`config.mk`:
```
export PLATFORM = ihp-sg13g2
export DESIGN_NAME = servo_pwm_slew
export DESIGN_NICKNAME = d
export VERILOG_FILES = /design/src/rtl/servo_pkg.sv /design/src/rtl/us_tick_gen.sv /design/src/rtl/servo_pwm_slew.sv
export SDC_FILE = /design/constraint.sdc
export NUM_CORES = 1
export LEC_CHECK = 0
export ABC_CLOCK_PERIOD_IN_PS = 1800
export BUFFER_PORTS_ARGS = -buffer_cell sg13g2_buf_4
export CAP_MARGIN = 10
export CORE_ASPECT_RATIO = 0.7
export CORE_MARGIN = 17
export CORE_UTILIZATION = 40
export DETAILED_ROUTE_END_ITERATION = 10
export SLEW_MARGIN = 20
export SYNTH_ARGS = -nofsm -noshare
export SYNTH_HDL_FRONTEND = slang
export SYNTH_SLANG_ARGS = --single-unit
```
`constraint.sdc`:
```
create_clock -name clk -period 1.8 [get_ports clk]
set_clock_uncertainty 0.2 [all_clocks]
set_input_delay 0.36 -clock clk [delete_from_list [all_inputs] [get_ports clk]]
set_output_delay 0.36 -clock clk [all_outputs]
set_load 0.02 [all_outputs]
```
`src/rtl/servo_pkg.sv`:
```
// Shared types, default timing and the command-to-target clamp for the servo pulse generator.
package servo_pkg;

    typedef enum logic [1:0] {
        ST_OFF      = 2'd0,
        ST_RUN      = 2'd1,
        ST_STOPPING = 2'd2
    } state_t;

    localparam int US_W      = 11;
    localparam int FRAME_US  = 20000;
    localparam int MIN_US    = 1000;
    localparam int MAX_US    = 2000;
    localparam int CENTER_US = 1500;

    // 12-bit intermediate so the top code can exceed MAX_US before clamping
    function automatic logic [US_W-1:0] clamp_target(input logic [7:0] code,
                                                     input int min_us,
                                                     input int max_us,
                                                     input int step_us);
        logic [11:0] raw;
        raw = 12'(min_us) + 12'(step_us) * {4'd0, code};
        if (raw > 12'(max_us)) return US_W'(max_us);
        if (raw < 12'(min_us)) return US_W'(min_us);
        return raw[US_W-1:0];
    endfunction

endpackage

```
`src/rtl/us_tick_gen.sv`:
```
// Microsecond prescaler: counts 0..CLK_HZ/1e6-1 while run is high, tick on terminal count.
module us_tick_gen #(
    parameter int CLK_HZ = 25_000_000
) (
    input  logic clk,
    input  logic reset,
    input  logic run,
    output logic tick,
    output logic phase_zero
);
    localparam int DIV = CLK_HZ / 1_000_000;
    localparam int CW  = (DIV > 1) ? $clog2(DIV) : 1;
    localparam logic [CW-1:0] TC = CW'(DIV - 1);

    logic [CW-1:0] cnt;

    assign tick       = run && (cnt == TC);
    assign phase_zero = (cnt == '0);

    always_ff @(posedge clk or posedge reset) begin
        if (reset)
            cnt <= '0;
        else if (!run || tick)
            cnt <= '0;
        else
            cnt <= cnt + CW'(1);
    end
endmodule

```
`src/rtl/servo_pwm_slew.sv`:
```
// 50 Hz servo PWM with frame-aligned position updates; define SERVO_SLEW_EN for the rate-limited ramp.
//  state       | meaning
//  ST_OFF      | counters held at 0, output low
//  ST_RUN      | frames running, position updates at each boundary
//  ST_STOPPING | current frame finishes, then OFF unless enable returns
module servo_pwm_slew #(
    parameter int CLK_HZ    = 25_000_000,
    parameter int FRAME_US  = servo_pkg::FRAME_US,
    parameter int MIN_US    = servo_pkg::MIN_US,
    parameter int MAX_US    = servo_pkg::MAX_US,
    parameter int CENTER_US = servo_pkg::CENTER_US,
    parameter int STEP_US   = 4,
    parameter int SLEW_US   = 20
) (
    input  logic                        clk,
    input  logic                        reset,
    input  logic                        enable,
    input  logic                        cmd_valid,
    input  logic [7:0]                  cmd_target,
    output logic                        servo_pwm,
    output logic                        frame_start,
    output logic                        busy,
    output logic [servo_pkg::US_W-1:0]  pos_us
);
    import servo_pkg::*;

    localparam int FW = $clog2(FRAME_US);
    localparam logic [FW-1:0] FRAME_TC = FW'(FRAME_US - 1);
`ifdef SERVO_SLEW_EN
    localparam bit SLEW_EN = 1'b1;
`else
    localparam bit SLEW_EN = 1'b0;
`endif
    // Without the ramp, a limit of MAX_US always reaches the target in one step
    localparam int SLEW_LIM = SLEW_EN ? SLEW_US : MAX_US;

    state_t          state, state_nx;
    logic [FW-1:0]   us_cnt;
    logic [US_W-1:0] target, target_nx, pos_step, pos_nx;
    logic            run, tick, phase_zero, wrap, bnd, pwm_nx;

    assign run = (state != ST_OFF);

    us_tick_gen #(.CLK_HZ(CLK_HZ)) u_tick (
        .clk        (clk),
        .reset      (reset),
        .run        (run),
        .tick       (tick),
        .phase_zero (phase_zero)
    );

    // First cycle of a frame in RUN, reached either by a wrap or by OFF->RUN entry
    assign wrap      = tick && (us_cnt == FRAME_TC);
    assign bnd       = (state == ST_RUN) && phase_zero && (us_cnt == '0);
    assign target_nx = cmd_valid ? clamp_target(cmd_target, MIN_US, MAX_US, STEP_US) : target;
    assign pos_nx    = bnd ? pos_step : pos_us;

    always_comb begin
        pos_step = target;
        if (int'(target) > int'(pos_us) + SLEW_LIM)
            pos_step = US_W'(int'(pos_us) + SLEW_LIM);
        else if (int'(target) < int'(pos_us) - SLEW_LIM)
            pos_step = US_W'(int'(pos_us) - SLEW_LIM);
    end

    always_comb begin
        state_nx = state;
        pwm_nx   = 1'b0;
        case (state)
            ST_OFF: begin
                if (enable) state_nx = ST_RUN;
            end
            ST_RUN: begin
                pwm_nx = int'(us_cnt) < int'(pos_nx);
                if (!enable) state_nx = ST_STOPPING;
            end
            ST_STOPPING: begin
                pwm_nx = int'(us_cnt) < int'(pos_nx);
                if (enable)    state_nx = ST_RUN;
                else if (wrap) state_nx = ST_OFF;
            end
            default: state_nx = ST_OFF;
        endcase
    end

    always_ff @(posedge clk or posedge reset) begin
        if (reset) begin
            state       <= ST_OFF;
            us_cnt      <= '0;
            target      <= US_W'(CENTER_US);
            pos_us      <= US_W'(CENTER_US);
            busy        <= 1'b0;
            servo_pwm   <= 1'b0;
            frame_start <= 1'b0;
        end else begin
            state <= state_nx;
            if (!run || wrap)
                us_cnt <= '0;
            else if (tick)
                us_cnt <= us_cnt + FW'(1);
            target      <= target_nx;
            pos_us      <= pos_nx;
            busy        <= (pos_nx != target_nx);
            servo_pwm   <= pwm_nx;
            frame_start <= bnd;
        end
    end
endmodule

```
`ihp-sg13g2_excerpts/config.mk`:
```
# Excerpt of ihp-sg13g2/config.mk
# The design's config.mk overrides what is set with ?=.
export DONT_USE_CELLS += \
sg13g2_lgcp_1 \
sg13g2_sighold \
sg13g2_slgcp_1 \
sg13g2_dfrbp_2
export MIN_ROUTING_LAYER    ?= Metal2
export MAX_ROUTING_LAYER    ?= Metal5
```
`ihp-sg13g2_excerpts/tech.lef`:
```
# Excerpt of ihp-sg13g2/lef/sg13g2_tech.lef
LAYER Metal1
  TYPE ROUTING ;
  DIRECTION HORIZONTAL ;
  PITCH 0.42 ;
  WIDTH 0.16 ;
END Metal1
LAYER Metal2
  TYPE ROUTING ;
  DIRECTION VERTICAL ;
  PITCH 0.48 ;
  WIDTH 0.20 ;
END Metal2
LAYER Metal3
  TYPE ROUTING ;
  DIRECTION HORIZONTAL ;
  PITCH 0.42 ;
  WIDTH 0.20 ;
END Metal3
LAYER Metal4
  TYPE ROUTING ;
  DIRECTION VERTICAL ;
  PITCH 0.48 ;
  WIDTH 0.20 ;
END Metal4
LAYER Metal5
  TYPE ROUTING ;
  DIRECTION HORIZONTAL ;
  PITCH 0.42 ;
  WIDTH 0.20 ;
END Metal5
# Excerpt of ihp-sg13g2/lef/sg13g2_stdcell.lef
SITE CoreSite
  CLASS CORE ;
  SIZE 0.48 BY 3.78 ;
END CoreSite
```
`ihp-sg13g2_excerpts/setRC.tcl`:
```
# Excerpt of ihp-sg13g2/setRC.tcl
# Resistance in kohm and capacitance in pF, per um of wire. Final timing uses extracted values instead.
set_layer_rc -layer Metal2 -resistance 2.53519E-03 -capacitance 1.69121E-04
set_layer_rc -layer Metal3 -resistance 1.54329E-03 -capacitance 1.82832E-04
set_layer_rc -layer Metal4 -resistance 6.31424E-04 -capacitance 1.66454E-04
set_layer_rc -layer Metal5 -resistance 6.84051E-04 -capacitance 8.57431E-05
set_wire_rc -signal -resistance 2.07259E-03 -capacitance 1.73072E-04
set_wire_rc -clock -resistance 2.48603E-03 -capacitance 1.44812E-04
```
`ihp-sg13g2_excerpts/cells.lib`:
```
/* An excerpt, not the whole library; the values are those that the flow read. It holds, for a
   selection of cell families, the type with the most total area after synthesis of the first run.
   Some cells of the worst setup path after synthesis of the first run are included. Delay tables
   are given for some arcs of that path, cut to the rows and columns near its slews and loads. Where
   several tables fit an arc's edges, the slowest sets its delay; tables that set no delay on this
   path are left out. Everything else is left out. */
/* ihp-sg13g2/lib/sg13g2_stdcell_typ_1p20V_25C.lib */
library (sg13g2_stdcell_typ_1p20V_25C) {
  delay_model : table_lookup;
  capacitive_load_unit (1,pf);
  leakage_power_unit : "1pW";
  time_unit : "1ns";
  voltage_unit : "1V";
  nom_temperature : 25;
  nom_voltage : 1.2;
  operating_conditions (sg13g2_stdcell_typ_1p20V_25C) {
    process : 1;
    temperature : 25;
    voltage : 1.2;
  }
  lu_table_template (TIMING_DELAY_7x7ds1) {
    variable_1 : input_net_transition;
    variable_2 : total_output_net_capacitance;
  }
  cell (sg13g2_a221oi_1) {
    area : 14.5152;
    pin (Y) {
      direction : "output";
      function : "!((A1*A2)+(B1*B2)+C1)";
      max_capacitance : 0.3;
      timing () {
        related_pin : "A2";
        timing_sense : negative_unate;
        timing_type : combinational;
        when : "(A1 * !B1 * !B2 * !C1)";
        cell_fall (TIMING_DELAY_7x7ds1) {
          index_1 ("0.0966, 0.174");
          index_2 ("0.001, 0.0234");
          values ( \
            "0.0883934, 0.192661", \
            "0.112074, 0.226075" \
          );
        }
      }
    }
    pin (A1) {
      direction : "input";
      capacitance : 0.00296655;
      rise_capacitance : 0.00294125;
      fall_capacitance : 0.00299185;
    }
    pin (A2) {
      direction : "input";
      capacitance : 0.00300247;
      rise_capacitance : 0.00305076;
      fall_capacitance : 0.00295419;
    }
    pin (B1) {
      direction : "input";
      capacitance : 0.00292453;
      rise_capacitance : 0.00291621;
      fall_capacitance : 0.00293285;
    }
    pin (B2) {
      direction : "input";
      capacitance : 0.00302059;
      rise_capacitance : 0.00308525;
      fall_capacitance : 0.00295594;
    }
    pin (C1) {
      direction : "input";
      capacitance : 0.0028559;
      rise_capacitance : 0.00293337;
      fall_capacitance : 0.00277843;
    }
  }
  cell (sg13g2_dfrbpq_1) {
    area : 48.9888;
    cell_leakage_power : 510.516;
    pin (Q) {
      direction : "output";
      function : "IQ";
      max_capacitance : 0.3;
      timing () {
        related_pin : "CLK";
        timing_sense : non_unate;
        timing_type : rising_edge;
        cell_fall (TIMING_DELAY_7x7ds1) {
          index_1 ("0.0186, 0.0966");
          index_2 ("0.0234, 0.039");
          values ( \
            "0.209118, 0.243731", \
            "0.246853, 0.281603" \
          );
        }
      }
    }
    pin (CLK) {
      direction : "input";
      capacitance : 0.00276968;
      rise_capacitance : 0.00296935;
      fall_capacitance : 0.00253673;
    }
    pin (D) {
      direction : "input";
      capacitance : 0.00141962;
      rise_capacitance : 0.00140953;
      fall_capacitance : 0.00142972;
    }
    pin (RESET_B) {
      direction : "input";
      capacitance : 0.00508666;
      rise_capacitance : 0.00509659;
      fall_capacitance : 0.00507838;
    }
    ff (IQ,IQN) {
      clear : "RESET_B'";
      clocked_on : "CLK";
      next_state : "D";
    }
  }
  cell (sg13g2_mux2_2) {
    area : 19.9584;
    pin (X) {
      direction : "output";
      function : "(!S*A0)+(S*A1)";
      max_capacitance : 0.6;
      timing () {
        related_pin : "S";
        timing_sense : negative_unate;
        timing_type : combinational;
        when : "(A0 * !A1)";
        cell_fall (TIMING_DELAY_7x7ds1) {
          index_1 ("0.0966, 0.174");
          index_2 ("0.001, 0.0468");
          values ( \
            "0.193317, 0.272163", \
            "0.214624, 0.293276" \
          );
        }
      }
    }
    pin (A0) {
      direction : "input";
      capacitance : 0.00277208;
      rise_capacitance : 0.00281155;
      fall_capacitance : 0.0027326;
    }
    pin (A1) {
      direction : "input";
      capacitance : 0.00287527;
      rise_capacitance : 0.00291488;
      fall_capacitance : 0.00283566;
    }
    pin (S) {
      direction : "input";
      capacitance : 0.00504218;
      rise_capacitance : 0.0050886;
      fall_capacitance : 0.00499575;
    }
  }
  cell (sg13g2_nand2_1) {
    area : 7.2576;
    cell_leakage_power : 81.2456;
    pin (Y) {
      direction : "output";
      function : "!(A*B)";
      max_capacitance : 0.3;
    }
    pin (A) {
      direction : "input";
      capacitance : 0.00288593;
      rise_capacitance : 0.00292764;
      fall_capacitance : 0.00284422;
    }
    pin (B) {
      direction : "input";
      capacitance : 0.00297812;
      rise_capacitance : 0.00309603;
      fall_capacitance : 0.0028602;
    }
  }
  cell (sg13g2_nand4_1) {
    area : 10.8864;
    pin (Y) {
      direction : "output";
      function : "!(A*B*C*D)";
      max_capacitance : 0.3;
      timing () {
        related_pin : "C";
        timing_sense : negative_unate;
        timing_type : combinational;
        cell_fall (TIMING_DELAY_7x7ds1) {
          index_1 ("0.0186, 0.0966");
          index_2 ("0.001, 0.0234, 0.039");
          values ( \
            "0.0791897, 0.257114, 0.379621", \
            "0.10484, 0.287102, 0.410026" \
          );
        }
      }
    }
    pin (A) {
      direction : "input";
      capacitance : 0.00287103;
      rise_capacitance : 0.00290247;
      fall_capacitance : 0.00283958;
    }
    pin (B) {
      direction : "input";
      capacitance : 0.00301034;
      rise_capacitance : 0.00310698;
      fall_capacitance : 0.00291369;
    }
    pin (C) {
      direction : "input";
      capacitance : 0.00302907;
      rise_capacitance : 0.00313842;
      fall_capacitance : 0.00291972;
    }
    pin (D) {
      direction : "input";
      capacitance : 0.00299934;
      rise_capacitance : 0.00312127;
      fall_capacitance : 0.00287742;
    }
  }
  cell (sg13g2_nor2_1) {
    area : 7.2576;
    cell_leakage_power : 82.9235;
    pin (Y) {
      direction : "output";
      function : "!(A+B)";
      max_capacitance : 0.3;
    }
    pin (A) {
      direction : "input";
      capacitance : 0.00304068;
      rise_capacitance : 0.00301218;
      fall_capacitance : 0.00306918;
    }
    pin (B) {
      direction : "input";
      capacitance : 0.00291906;
      rise_capacitance : 0.00299277;
      fall_capacitance : 0.00284534;
    }
  }
  cell (sg13g2_nor4_2) {
    area : 21.7728;
    pin (Y) {
      direction : "output";
      function : "!(A+B+C+D)";
      max_capacitance : 0.6;
      timing () {
        related_pin : "A";
        timing_sense : negative_unate;
        timing_type : combinational;
        cell_rise (TIMING_DELAY_7x7ds1) {
          index_1 ("0.0186, 0.0966");
          index_2 ("0.001, 0.0468");
          values ( \
            "0.111204, 0.386114", \
            "0.13666, 0.41212" \
          );
        }
      }
    }
    pin (A) {
      direction : "input";
      capacitance : 0.00575888;
      rise_capacitance : 0.00569235;
      fall_capacitance : 0.0058254;
    }
    pin (B) {
      direction : "input";
      capacitance : 0.00571716;
      rise_capacitance : 0.00569981;
      fall_capacitance : 0.0057345;
    }
    pin (C) {
      direction : "input";
      capacitance : 0.00567206;
      rise_capacitance : 0.00570015;
      fall_capacitance : 0.00564397;
    }
    pin (D) {
      direction : "input";
      capacitance : 0.00553397;
      rise_capacitance : 0.00571868;
      fall_capacitance : 0.00534926;
    }
  }
  cell (sg13g2_o21ai_1) {
    area : 9.072;
    cell_leakage_power : 126.64;
    pin (Y) {
      direction : "output";
      function : "!((A1+A2)*B1)";
      max_capacitance : 0.3;
    }
    pin (A1) {
      direction : "input";
      capacitance : 0.00337155;
      rise_capacitance : 0.00346418;
      fall_capacitance : 0.00327892;
    }
    pin (A2) {
      direction : "input";
      capacitance : 0.0033406;
      rise_capacitance : 0.00352754;
      fall_capacitance : 0.00315366;
    }
    pin (B1) {
      direction : "input";
      capacitance : 0.00320963;
      rise_capacitance : 0.00329962;
      fall_capacitance : 0.00311964;
    }
  }
  cell (sg13g2_xnor2_1) {
    area : 14.5152;
    pin (Y) {
      direction : "output";
      function : "!(A^B)";
      max_capacitance : 0.3;
      timing () {
        related_pin : "B";
        timing_sense : non_unate;
        timing_type : combinational;
        cell_rise (TIMING_DELAY_7x7ds1) {
          index_1 ("0.0186, 0.0966");
          index_2 ("0.001, 0.0234");
          values ( \
            "0.04714, 0.18021", \
            "0.0754391, 0.216223" \
          );
        }
      }
    }
    pin (A) {
      direction : "input";
      capacitance : 0.00562179;
      rise_capacitance : 0.00565498;
      fall_capacitance : 0.0055886;
    }
    pin (B) {
      direction : "input";
      capacitance : 0.00508831;
      rise_capacitance : 0.00510961;
      fall_capacitance : 0.00506701;
    }
  }
  cell (sg13g2_xor2_1) {
    area : 14.5152;
    cell_leakage_power : 184.817;
    pin (X) {
      direction : "output";
      function : "(A^B)";
      max_capacitance : 0.3;
    }
    pin (A) {
      direction : "input";
      capacitance : 0.00574527;
      rise_capacitance : 0.00581365;
      fall_capacitance : 0.00567688;
    }
    pin (B) {
      direction : "input";
      capacitance : 0.00513561;
      rise_capacitance : 0.00521677;
      fall_capacitance : 0.00505445;
    }
  }
}
```
* Yosys cells after proc, flatten, opt, wreduce, memory -nomap -nowiden
Cells that the tools add are included.
Word-level totals: output and inout bits 14, word-level logic and storage cells 60, flip-flop bits (word level) 47, input bits 12
Operators by class: $add $sub $neg 5, reductions and logical operators 14, magnitude comparators 5, multiplexer cells 20, equal/unequal tests 8
Operators with widths (count):
- two-way mux 11 bit | 8
- greater-than comparator 12 x 32 -> 1 bit | 1
- less-than comparator 12 x 32 -> 1 bit | 1
- two-way mux 15 bit | 2
- adder 15 x 1 -> 15 bit (second input constant) | 1
- == test 15 bit (second input constant) | 1
- logical NOT 15 bit | 1
- less-than comparator 15 x 11 -> 1 bit | 1
- adder 11 x 11 -> 12 bit (second input constant) | 1
- subtractor 11 x 11 -> 12 bit (second input constant) | 1
- adder 10 x 10 -> 11 bit (first input constant) | 1
- greater-than comparator 11 bit (second input constant) | 1
- less-than comparator 11 x 10 -> 1 bit (second input constant) | 1
- != test 11 bit | 1
- two-way mux 2 bit | 4
- case mux 2 bit (3 select lines) | 1
- adder 5 x 1 -> 5 bit (second input constant) | 1
- == test 5 bit (second input constant) | 1
- logical NOT 5 bit | 1
- two-way mux 5 bit | 1
- logical AND 1 bit | 4
- two-way mux 1 bit | 4
- != test 2 bit (second input constant) | 2
- nonzero test 2 bit | 2
- 8 further kinds | 9

* Longest topological paths before layout
Gate-level depths: netlist of the first run.
depth after elaboration 8, gate-level depth with buffers 12, depth with buffers taken out 10

* Modules after synthesis
From an unflattened synthesis of the first run, not the netlist that was laid out.
Second synthesis, totals: cells, all modules 340, area, all modules 5252.5 um^2
Modules (own cells, without submodules):
- servo_pwm_slew | cells an instance 310, instances 1, area each 4773.5 um^2, sequential area each 2057.5 um^2
- us_tick_gen | cells an instance 30, instances 1, area each 479.0 um^2, sequential area each 244.9 um^2

* Worst setup path after synthesis of the first run
Ideal clock, no wire load.
path type register to register, from reg us_cnt[8], to reg servo_pwm, data required time 1.466 ns, path buffers 0, setup slack -0.144 ns, cell stages (with the launch flop) 11, clock period less this slack 1.944 ns, library setup time 0.134 ns, arrival time 1.610 ns, cell sequence dfrbpq_1 nor4_2 nand4_1 nor2_2 mux2_2 xnor2_1 nand4_1 nor3_2 nor2_1 a221oi_1 a221oi_1
On the way: cells in the longest elaborated chain, start to end 5
Ends and longest elaborated chain:
- from (decl) | line servo_pwm_slew.sv:38 | logic [FW-1:0] us_cnt;
- from (signal assigned) | line servo_pwm_slew.sv:100 | us_cnt <= us_cnt + FW'(1);
- logical NOT 15 bit | line servo_pwm_slew.sv:54 | assign bnd = (state == ST_RUN) && phase_zero && (us_cnt == '0);
- logical AND 1 bit | line servo_pwm_slew.sv:54
- two-way mux 11 bit | line servo_pwm_slew.sv:56 | assign pos_nx = bnd ? pos_step : pos_us;
- less-than comparator 15 x 11 -> 1 bit * | line servo_pwm_slew.sv:74, servo_pwm_slew.sv:78
- two-way mux 1 bit *
- via pwm_nx | line servo_pwm_slew.sv:40 | logic run, tick, phase_zero, wrap, bnd, pwm_nx;
- to (signal assigned) | line servo_pwm_slew.sv:104 | servo_pwm <= pwm_nx;
- to (decl) | line servo_pwm_slew.sv:20 | output logic servo_pwm,
Mark *: on every way through the listed nets, which the timed path passes. The rest lies on a longest branch. A chain may end at the register's enable or synchronous reset.

* Worst setup path in the final report of the first run
from reg us_cnt[5], to reg servo_pwm
Same word-level chain as after synthesis.

* The excerpt's cells in the synthesized netlist of the first run
Instances and area:
- dfrbpq_1 | count 47, area 2302.5 um^2
- nor2_1 | count 42, area 304.8 um^2
- o21ai_1 | count 32, area 290.3 um^2
- xor2_1 | count 19, area 275.8 um^2
- nand2_1 | count 33, area 239.5 um^2
- xnor2_1 | count 14, area 203.2 um^2
- a221oi_1 | count 10, area 145.2 um^2
- nand4_1 | count 12, area 130.6 um^2
- nor4_2 | count 3, area 65.3 um^2
- mux2_2 | count 3, area 59.9 um^2
- types not in the excerpt (23) | count 138, area 1306.3 um^2
- all cells | count 353, area 5323.4 um^2

* Cell delays on the worst setup path before layout of the first run
Ideal clock, no wire load.
Launch: path type register to register, launch clock arrival 0.0000 ns
Arcs:
- dfrbpq_1 | arc CLK -> Q, transitions rise -> fall, slew at the input 0.0000 ns, load capacitance 0.0256 pF, cell delay 0.2051 ns
- nor4_2 | arc A -> Y, transitions fall -> rise, slew at the input 0.0854 ns, load capacitance 0.0093 pF, cell delay 0.1832 ns
- nand4_1 | arc B -> Y, transitions rise -> fall, slew at the input 0.1446 ns, load capacitance 0.0118 pF, cell delay 0.2006 ns
- nor2_2 | arc B -> Y, transitions fall -> rise, slew at the input 0.1794 ns, load capacitance 0.0285 pF, cell delay 0.1799 ns
- mux2_2 | arc S -> X, transitions rise -> fall, slew at the input 0.1563 ns, load capacitance 0.0168 pF, cell delay 0.2368 ns
- xnor2_1 | arc B -> Y, transitions fall -> rise, slew at the input 0.0576 ns, load capacitance 0.0031 pF, cell delay 0.0743 ns
- nand4_1 | arc C -> Y, transitions rise -> fall, slew at the input 0.0650 ns, load capacitance 0.0058 pF, cell delay 0.1333 ns
- nor3_2 | arc A -> Y, transitions fall -> rise, slew at the input 0.1037 ns, load capacitance 0.0061 pF, cell delay 0.1194 ns
- nor2_1 | arc A -> Y, transitions rise -> fall, slew at the input 0.0819 ns, load capacitance 0.0030 pF, cell delay 0.0524 ns
- a221oi_1 | arc B2 -> Y, transitions fall -> rise, slew at the input 0.0326 ns, load capacitance 0.0030 pF, cell delay 0.1308 ns
- a221oi_1 | arc A2 -> Y, transitions rise -> fall, slew at the input 0.1084 ns, load capacitance 0.0014 pF, cell delay 0.0940 ns
At the end point: arrival time 1.6099 ns, data required time 1.4658 ns, setup slack -0.1441 ns

==> flow_metrics.py, run 1 <==
metrics = {
    "status": {
        "status": "finished, violations left",
        "violations": "setup timing",
    },
    "route": {
        "wl_um": 10900,
        "wl_per_cell_um": 20.5,
        "drc": 0,
        "drt_pass1_iterations": 4,
        "drtAntennaViolNets": 0,
        "via_per_inst": 5.48,
        "dr_total_vias": 2916,
        "drt_iter0_drc": 141,
    },
    "logic_synthesis": {
        "ys_types": 33,
        "yosysSeqAreaShare_pct": 43.3,
        "syn_area_mm2": 0.00532,
        "synth_top_area_share_pct": 43.3,
        "synthTopCellsByArea": "dfrbpq_1, nor2_1, o21ai_1",
        "syn-num-nets": 365,
        "synth_seq_cells": 47,
        "syn_area_per_cell_um2": 15.1,
        "ys_warn_count": 1,
        "synth_top_area_cell": "dfrbpq_1",
        "synthCells": 353,
    },
    "worst_hold_path": {
        "worstHoldPathType": "in -> reg",
    },
    "clock_tree": {
        "cts_tree": "built",
        "clk_pin_slew_worst_paths_ps": 50,
        "cts_made_buffers": 9,
        "clock_latency_ps": 240,
        "htree_num_levels": 3,
        "cts_sinks": 47,
        "root_buffer": "buf_4",
        "hold_buffers": 0,
        "clock_path_buffers": 2,
    },
    "worst_setup_path": {
        "start_kind": "register",
        "rrSetupSlack_ps": -220,
        "cp-end-kind": "register",
        "crit_type": "reg -> reg",
        "cp.required_ps": 1710,
        "worstPathArrival_ps": 1930,
        "path_max_fanout": 4,
    },
    "global_routing": {
        "antenna_found_initial": 0,
        "grtUsageTotal_pct": 6.80,
        "grt_max_degree": 9,
        "grt_pass1_wl_um": 18000,
        "gr-total-overflow": 0,
        "first_global_vias": 3164,
    },
    "timing": {
        "finalWorstSetupSlack_ps": -223,
        "drv_fanout": 0,
        "finalSetupViolations": 2,
        "slew_headroom_pct": 89.3,
        "hold_ws_ps": 50.2,
        "max_freq_mhz": 494,
        "hold_violations": 0,
        "rsz0062_at_grt": "true",
        "finalCritPeriodShare_pct": 112,
        "final_max_slew_viol_count": 0,
        "worst_slew_pin_slew_ps": 268,
        "period_needed_ps": 2020,
    },
    "power_and_ir_drop": {
        "p_seq_share_pct": 50.7,
        "clkPwrFrac_pct": 14.7,
        "p_leak_nw": 404,
        "power-per-cell-area_mw_per_mm2": 464,
        "intPower_mw": 2.32,
        "swShare_pct": 28.2,
        "p_switching_uw": 911,
        "ir_drop_mv": 12.3,
        "combPwrFrac_pct": 34.6,
    },
    "die": {
        "initial_core_util_pct": 41.0,
        "die-height_um": 131,
        "die_x_um": 172,
        "dieArea_mm2": 0.0224,
        "pin_count": 26,
        "coreArea_mm2": 0.0130,
        "rows": 25,
        "nWellTaps": 0,
    },
    "final_layout": {
        "drive_above_1_share_pct": 15.2,
        "finish.instance_area_mm2": 0.00696,
        "final_common_cell": "buf_1",
        "areaGrowthSynthToFinish_pct": 30.7,
        "nets": 539,
        "fin_util_pct": 53.6,
        "mostFrequentLayoutCells": "buf_1, nor2_1, dfrbpq_1",
        "n_antenna_cell": 0,
    },
    "run": {
        "maxCapViolCount": 0,
    },
    "placement": {
        "hpwl_um": 8850,
        "routabilityCongestion": 0.472,
        "dpl-instance-area_mm2": 0.00664,
        "io_buffers": 25,
    },
}
flip-flops by register name (all words and copies together), names as in the netlist:
register and count:
busy 1, target 11, servo_pwm 1, us_cnt 15
frame_start 1, u_tick.cnt 5, state 2, pos_us 11
Yosys cell counts:
cell and count:
and2_1 6, dfrbpq_1 47, o21ai_1 32, nor2b_1 8, a21oi_1 20, and4_1 2, a21o_2 1, mux2_2 3
nor3_2 3, nand2_2 1, nand3b_1 1, nor4_2 3, inv_2 1, nand2b_1 12, buf_2 3, nand2_1 33
mux2_1 6, or2_1 5, nand4_1 12, nor3_1 6, or4_1 3, buf_4 3, xnor2_1 14, inv_1 24
a221oi_1 10, nor4_1 4, nor2_1 42, a21o_1 2, buf_1 4, a22oi_1 2, nand3_1 20, nor2_2 1
xor2_1 19
path summary, 6_finish.rpt:
path	start	end	cells after the start
min reg2reg	target[8]	target[8]	2
min	enable	state[1]	2
min in group asynchronous	reset	target[7]	2
max reg2reg	us_cnt[5]	servo_pwm	11
max in group asynchronous	reset	frame_start	4
max	us_cnt[5]	servo_pwm	11
timing repair:
| action | 4_1_cts | 5_1_grt |
|---|---|---|
| resized for setup | 3 | 10 |
| pin swaps | 13 | 10 |
| endpoints found under the setup margin | 2 | 8 |
| setup buffers | 5 | 6 |
stage by stage:
| stage | setup slack (ps) | cells | setup TNS (ps) | power [mW] |
|---|---|---|---|---|
| 2_1_floorplan | -93.7 | 353 | -115 | 2.27 |
| 3_3_place_gp | -234 | 505 | -433 | 2.71 |
| 3_5_place_dp | -232 | 505 | -441 | 2.72 |
| 4_1_cts | -198 | 526 | -357 | 3.21 |
| 5_1_grt | -338 | 532 | -701 | 3.41 |
| 6_report | -223 | 532 | -401 | 3.23 |
logic make-up (layout without fill, tap and decap cells):
family                    count (synthesis)  in the layout  share of synthesized area [%]
AOI/OAI and AO/OA                        67             67                           12.7
DFF                                      47             47                           43.3
xor gates and xnor gates                 33             33                           9.00
and+or+nand+nor                         162            162                           27.4
buffers and inverters                    35            214                           4.46
muxes                                     9              9                           3.17
layer usage:
metal	routed length, um	global-route usage, %	share of wire, %	up-vias
Metal4	152	0	1.4	2
Metal2	5330	14.7	49	1266
Metal5	6	0	0.055	-
Metal1	-	-	-	1615
Metal3	5440	12.6	50	33
final cells by class:
type	instances	area (um2)
multi-input combinational	271	2820
clock inverter	1	5.44
inverter	25	138
fill	780	6010
clock buffer	15	174
timing repair buffer	173	1510
sequential	47	2320
worst max-delay path, cell delays in order (launching register included):
cell and delay [ps]:
dfrbpq_2 190, nor4_2 210, nand4_1 210, nor2_2 100, buf_8 100, mux2_2 210, o21ai_1 130, a21oi_1 90
o21ai_1 90, nand2_1 100, a221oi_1 160, a221oi_1 110
power groups by stage:
stage	logic [mW]	registers, mW	clock network (mW)
final	1.12	1.64	0.475
after global routing	1.24	1.65	0.523
after CTS	1.09	1.64	0.483
after detailed placement	1.06	1.66	0
after global placement	1.05	1.65	0
after floorplan	0.590	1.68	0
No activity file was read; power rests on OpenSTA's default activity.
==> run 2: changes to the inputs <==
--- a/config.mk
+++ b/config.mk
@@ -14,2 +14,3 @@
 export DETAILED_ROUTE_END_ITERATION = 10
+export GPL_TIMING_DRIVEN = 0
 export SLEW_MARGIN = 20
@@ -18 +19,2 @@
 export SYNTH_SLANG_ARGS = --single-unit
+export TNS_END_PERCENT = 30
==> constraint.sdc (replaced) <==
create_clock -name clk -period 1.8 [get_ports clk]
set_clock_uncertainty 0.2 [all_clocks]
set_input_delay 0.18 -clock clk [delete_from_list [all_inputs] [get_ports clk]]
set_output_delay 0.18 -clock clk [all_outputs]
set_load 0.02 [all_outputs]
==> run 2 against run 1 <==
Compared with the run above:
- the run still ends with setup timing unresolved
- total power grew 1.3%
- maximum frequency fell by 1.2%
- core utilization decreased by 1.5 points
- sequential share of layout area increased by 1.2 points
- routed wire length increased by 5.8%
- setup slack worse by 24 ps
- non-clock buffer count fell by 49
- global-route usage increased by 0.11 points
- cell count is 9.2% lower
- combinational power about the same
- cell area down 2.7%
==> flow_metrics.py, run 2 (synthesized netlist as in run 1, its figures left out) <==
metrics = {
    "status": {
        "status": "finished, violations left",
        "violations": "setup timing",
    },
    "timing": {
        "hold_violations": 0,
        "rsz0062_at_grt": "true",
        "worst_slew_pin_slew_ps": 277,
        "finalSetupViolations": 3,
        "slew_headroom_pct": 88.9,
        "drv_fanout": 0,
        "hold_ws_ps": 15.7,
        "finalWorstSetupSlack_ps": -247,
        "max_freq_mhz": 488,
        "final_max_slew_viol_count": 0,
        "period_needed_ps": 2050,
        "finalCritPeriodShare_pct": 114,
    },
    "final_layout": {
        "finish.instance_area_mm2": 0.00677,
        "areaGrowthSynthToFinish_pct": 27.2,
        "n_antenna_cell": 0,
        "nets": 490,
        "reg_top3": "us_cnt (15), pos_us (11), target (11)",
        "drive_above_1_share_pct": 20.9,
        "mostFrequentLayoutCells": "buf_1, nor2_1, buf_4",
        "largest_reg_flops": 15,
        "fill_cells": 761,
        "final_common_cell": "buf_1",
        "fin_util_pct": 52.2,
        "regMostFlops": "us_cnt",
    },
    "power_and_ir_drop": {
        "intPower_mw": 2.36,
        "p_switching_uw": 917,
        "p_leak_nw": 423,
        "combPwrFrac_pct": 34.5,
        "total_power_mw": 3.27,
        "ir_drop_mv": 8.37,
        "power-per-cell-area_mw_per_mm2": 484,
        "p_seq_share_pct": 51.3,
        "swShare_pct": 28.0,
        "clkPwrFrac_pct": 14.2,
    },
    "worst_setup_path": {
        "start_kind": "register",
        "cp-end-kind": "register",
        "crit_type": "reg -> reg",
        "worstPathArrival_ps": 1950,
        "cp.required_ps": 1700,
        "path_max_fanout": 4,
    },
    "route": {
        "dr_total_vias": 2920,
        "wl_per_cell_um": 23.9,
        "wl_um": 11600,
        "drc": 0,
        "drtAntennaViolNets": 0,
        "drt_iter0_drc": 213,
        "via_per_inst": 6.05,
        "drt_pass1_iterations": 4,
    },
    "clock_tree": {
        "root_buffer": "buf_4",
        "cts_made_buffers": 9,
        "clock_path_buffers": 2,
        "clock_latency_ps": 230,
        "cts_sinks": 47,
        "cts_tree": "built",
        "htree_num_levels": 3,
        "clk_pin_slew_worst_paths_ps": 50,
    },
    "global_routing": {
        "gr-total-overflow": 0,
        "grtUsageTotal_pct": 6.90,
        "grt_max_degree": 9,
        "first_global_vias": 2957,
        "grt_pass1_wl_um": 18100,
        "antenna_found_initial": 0,
    },
    "die": {
        "pin_count": 26,
        "die-height_um": 131,
        "dieArea_mm2": 0.0224,
        "nWellTaps": 0,
        "rows": 25,
        "coreArea_mm2": 0.0130,
        "die_x_um": 172,
        "initial_core_util_pct": 41.0,
    },
    "placement": {
        "hpwl_um": 7790,
        "dpl-instance-area_mm2": 0.00580,
        "routabilityCongestion": 0.473,
        "place_ws_ps": -564,
        "io_buffers": 25,
    },
    "run": {
        "maxCapViolCount": 0,
    },
    "worst_hold_path": {
        "worstHoldPathType": "in -> reg",
    },
}
## run 2: cell count changes in the layout (fill, tap and decap cells not counted), sizes merged
cell,change
dlygate4sd3,+4
buf,-53
## run 2: through the flow
stage	std cells	setup TNS (ps)
after floorplan	353	-229
final	483	-486
after global routing	483	-1010
after detailed placement	392	-2670
after global placement	378	-3180
after CTS	455	-452
## run 2: layout make-up
cell class                      instances  area, um2  area share, %
Multi-Input combinational cell        271       2860           42.3
Sequential cell                        47       2340           34.5
Timing Repair Buffer                  118       1180           17.4
Clock buffer                           15        174           2.57
Inverter                               25        152           2.25
Buffer                                  6       59.9          0.884
Clock inverter                          1       5.44         0.0804
## run 2: per-layer routing
metal,GRT usage [%],routed length [um]
Metal4,0,366
Metal5,0,0
Metal2,15.4,5680
Metal3,12.4,5520
## run 2: critical path, stage by stage (launching register included)
cell and delay, ps:
dfrbpq_2 210, nor4_2 180, nand4_1 200, nor2_2 180, buf_2 120, mux2_2 210, nand2_2 50, nand4_1 140
nor3_2 110, nor2_1 60, a221oi_1 160, a221oi_1 120
## run 2: timing repair
item / 4_1_cts / 5_1_grt
resized for setup: 28 / 26
endpoints found under the hold margin: 5 / 0
setup buffers: 47 / 29
setup endpoints to repair: 12 / 19
pin swaps: 26 / 29
gates cloned: 0 / 0
hold buffers: 4 / 0
## run 2: final timing paths
kind                               start       endpoint  slack (ps)  depth (start not counted)
setup / recovery              us_cnt[11]      servo_pwm        -250                         11
hold / removal             cmd_target[7]      target[9]          20                          3
setup reg to reg              us_cnt[11]      servo_pwm        -250                         11
hold reg to reg            u_tick.cnt[2]  u_tick.cnt[4]         120                          2
max in group asynchronous          reset      us_cnt[9]         850                          4
min in group asynchronous          reset      target[6]         210                          3
## run 2: power by group through the flow
stage	logic [mW]	registers [mW]	clock network, mW
after floorplan	0.580	1.67	0
after global placement	0.849	1.68	0
after detailed placement	0.872	1.68	0
after CTS	1.01	1.67	0.478
after global routing	1.24	1.69	0.519
final	1.13	1.68	0.465
==> run 3: changes to the inputs <==
ABC_CLOCK_PERIOD_IN_PS = 2000   (was 1800)
CORE_MARGIN = 25   (was 17)
clock period = 2 ns   (was 1.8 ns; I/O delays follow)
==> run 3 against run 2 <==
Compared with the run above:
- critical path type unchanged
- highest routed layer is now Metal5
- total power decreased by 15%
- via count fell by 7.5%
- clock power shrank 19%
- combinational power is 20% lower
- cell count fell by 11%
- the run still ends with setup timing unresolved
- register-to-register slack better by 190 ps
- cell area down 6.8%
==> flow_metrics.py, run 3 (synthesized netlist as in run 1, its figures left out) <==
metrics = {
    "status": {
        "status": "finished, violations left",
        "violations": "setup timing",
    },
    "final_layout": {
        "areaGrowthSynthToFinish_pct": 18.5,
        "final_common_cell": "buf_1",
        "fill_cells": 768,
        "largest_reg_flops": 15,
        "drive_above_1_share_pct": 19.2,
        "multiInputGateArea_mm2": 0.00284,
        "regMostFlops": "us_cnt",
        "regArea_mm2": 0.00233,
        "fin_cells": 432,
        "nets": 445,
        "reg_top3": "us_cnt (15), pos_us (11), target (11)",
        "mostFrequentLayoutCells": "buf_1, nor2_1, buf_4",
        "n_antenna_cell": 0,
    },
    "run": {
        "maxCapViolCount": 0,
    },
    "route": {
        "metal2_length_um": 5480,
        "dr_total_vias": 2700,
        "wl_um": 11100,
        "drt_iter0_drc": 167,
        "drc": 0,
        "wl_per_cell_um": 25.6,
        "drt_pass1_iterations": 4,
        "wl_metal4_um": 280,
        "wl_metal3_um": 5270,
        "drtAntennaViolNets": 0,
        "via_per_inst": 6.25,
    },
    "clock_tree": {
        "clock_latency_ps": 230,
        "cts_made_buffers": 9,
        "cts_sinks": 47,
        "cts_tree": "built",
        "clock_path_buffers": 2,
        "clk_pin_slew_worst_paths_ps": 50,
        "htree_num_levels": 3,
        "root_buffer": "buf_4",
    },
    "timing": {
        "max_freq_mhz": 485,
        "worst_slew_pin_slew_ps": 270,
        "hold_violations": 0,
        "drv_fanout": 0,
        "slew_headroom_pct": 89.2,
        "rsz0062_at_grt": "true",
        "period_needed_ps": 2060,
        "setup-tns-final_ps": -121,
        "finalWorstSetupSlack_ps": -60.9,
        "finalSetupViolations": 2,
        "finalCritPeriodShare_pct": 103,
        "final_max_slew_viol_count": 0,
    },
    "worst_setup_path": {
        "cp.required_ps": 1870,
        "critPathMaxStageDelay_ps": 220,
        "slowest_stage": "a221oi_1",
        "path_cells": "buf_8 -> nand2b_2 -> a221oi_1 -> nor3_1 -> a21oi_1 -> a21o_1 -> buf_1 -> a21o_1 -> nand3_1 -> buf_2 -> nor2_1 -> a221oi_1 -> a221oi_1",
        "start_kind": "register",
        "worstRegToRegCells": 13,
        "path_max_fanout": 8,
        "path_delay_family": "compound AO/OA/AOI/OAI gates",
        "critPathBufInv": 3,
        "setup.worst_path.start": "pos_us[5]",
        "cp.depth": 13,
        "worstPathArrival_ps": 1930,
        "crit_type": "reg -> reg",
        "reg2reg_from": "pos_us[5]",
        "path_common_cell": "a221oi_1",
        "cp-end-kind": "register",
    },
    "power_and_ir_drop": {
        "ir_drop_mv": 8.23,
        "total_power_mw": 2.80,
        "p_leak_nw": 447,
        "power-per-cell-area_mw_per_mm2": 443,
    },
    "die": {
        "die_x_um": 188,
        "initial_core_util_pct": 41.0,
        "die-height_um": 147,
        "rows": 25,
        "nWellTaps": 0,
        "pin_count": 26,
        "coreArea_mm2": 0.0130,
        "dieArea_mm2": 0.0275,
    },
    "global_routing": {
        "grtUsageTotal_pct": 5.55,
        "grt_pass1_wl_um": 17900,
        "first_global_vias": 2889,
        "grt_max_degree": 9,
        "antenna_found_initial": 0,
        "gr-total-overflow": 0,
    },
    "placement": {
        "place_ws_ps": -308,
        "place_inst": 392,
        "routabilityCongestion": 0.473,
        "io_buffers": 25,
        "hpwl_um": 8130,
    },
    "worst_hold_path": {
        "min-delay-start": "cmd_target[1]",
        "worstHoldPathType": "in -> reg",
        "min_path_cells": 3,
    },
}
-- run 3: cell types whose count changed in the layout (fill, tap and decap cells not counted), sizes merged --
cell	change
buf	-49
dlygate4sd3	-2
-- run 3: timing repair --
item | in CTS | in global routing
pin swaps | 25 | 11
resized for setup | 27 | 13
setup buffers | 31 | 2
hold buffers | 2 | 0
endpoints found under the hold margin | 4 | 0
endpoints found under the setup margin | 6 | 4
-- run 3: metrics by stage --
| step | hold WS [ps] | utilization, % | area [um2] |
|---|---|---|---|
| 2_1_floorplan | 55.9 | - | 5320 |
| 3_3_place_gp | 97.4 | 43.8 | 5690 |
| 3_5_place_dp | 106 | 44.6 | 5790 |
| 4_1_cts | 1.87 | 48.3 | 6270 |
| 5_1_grt | 17.2 | 48.6 | 6310 |
| 6_report | 12.2 | 48.6 | 6310 |
-- run 3: area by class of cell --
cell class / instances / area share (%)
clock inverters: 1 / 0.0863
clock buffers: 9 / 2.07
flip-flops and latches: 47 / 36.9
multi-input cells: 271 / 45.0
plain buffers: 6 / 0.920
inverters: 25 / 2.21
repair buffers: 73 / 12.8
-- run 3: worst paths after layout --
path | endpoint | slack (ps)
min | target[3] | 10
max | servo_pwm | -60
max reg2reg | servo_pwm | -60
min in group asynchronous | target[2] | 170
max in group asynchronous | us_cnt[8] | 1070
min reg2reg | u_tick.cnt[0] | 110
-- run 3: report_power, final --
| part | total [mW] | internal, mW | switching, mW |
|---|---|---|---|
| Combinational | 0.905 | 0.418 | 0.488 |
| Clock | 0.376 | 0.167 | 0.209 |
| Sequential | 1.52 | 1.43 | 0.0863 |
| Total | 2.80 | 2.01 | 0.783 |
-- run 3: per-layer routing --
layer / track usage (%) / part of all wire [%]
Metal5: 0 / 0.33
Metal4: 0 / 2.5
Metal3: 9.74 / 48
Metal2: 12.8 / 49
-- run 3: worst min-delay path, stage by stage --
cell	delay, ps
buf_4	70
a21oi_1	50
a21oi_1	90
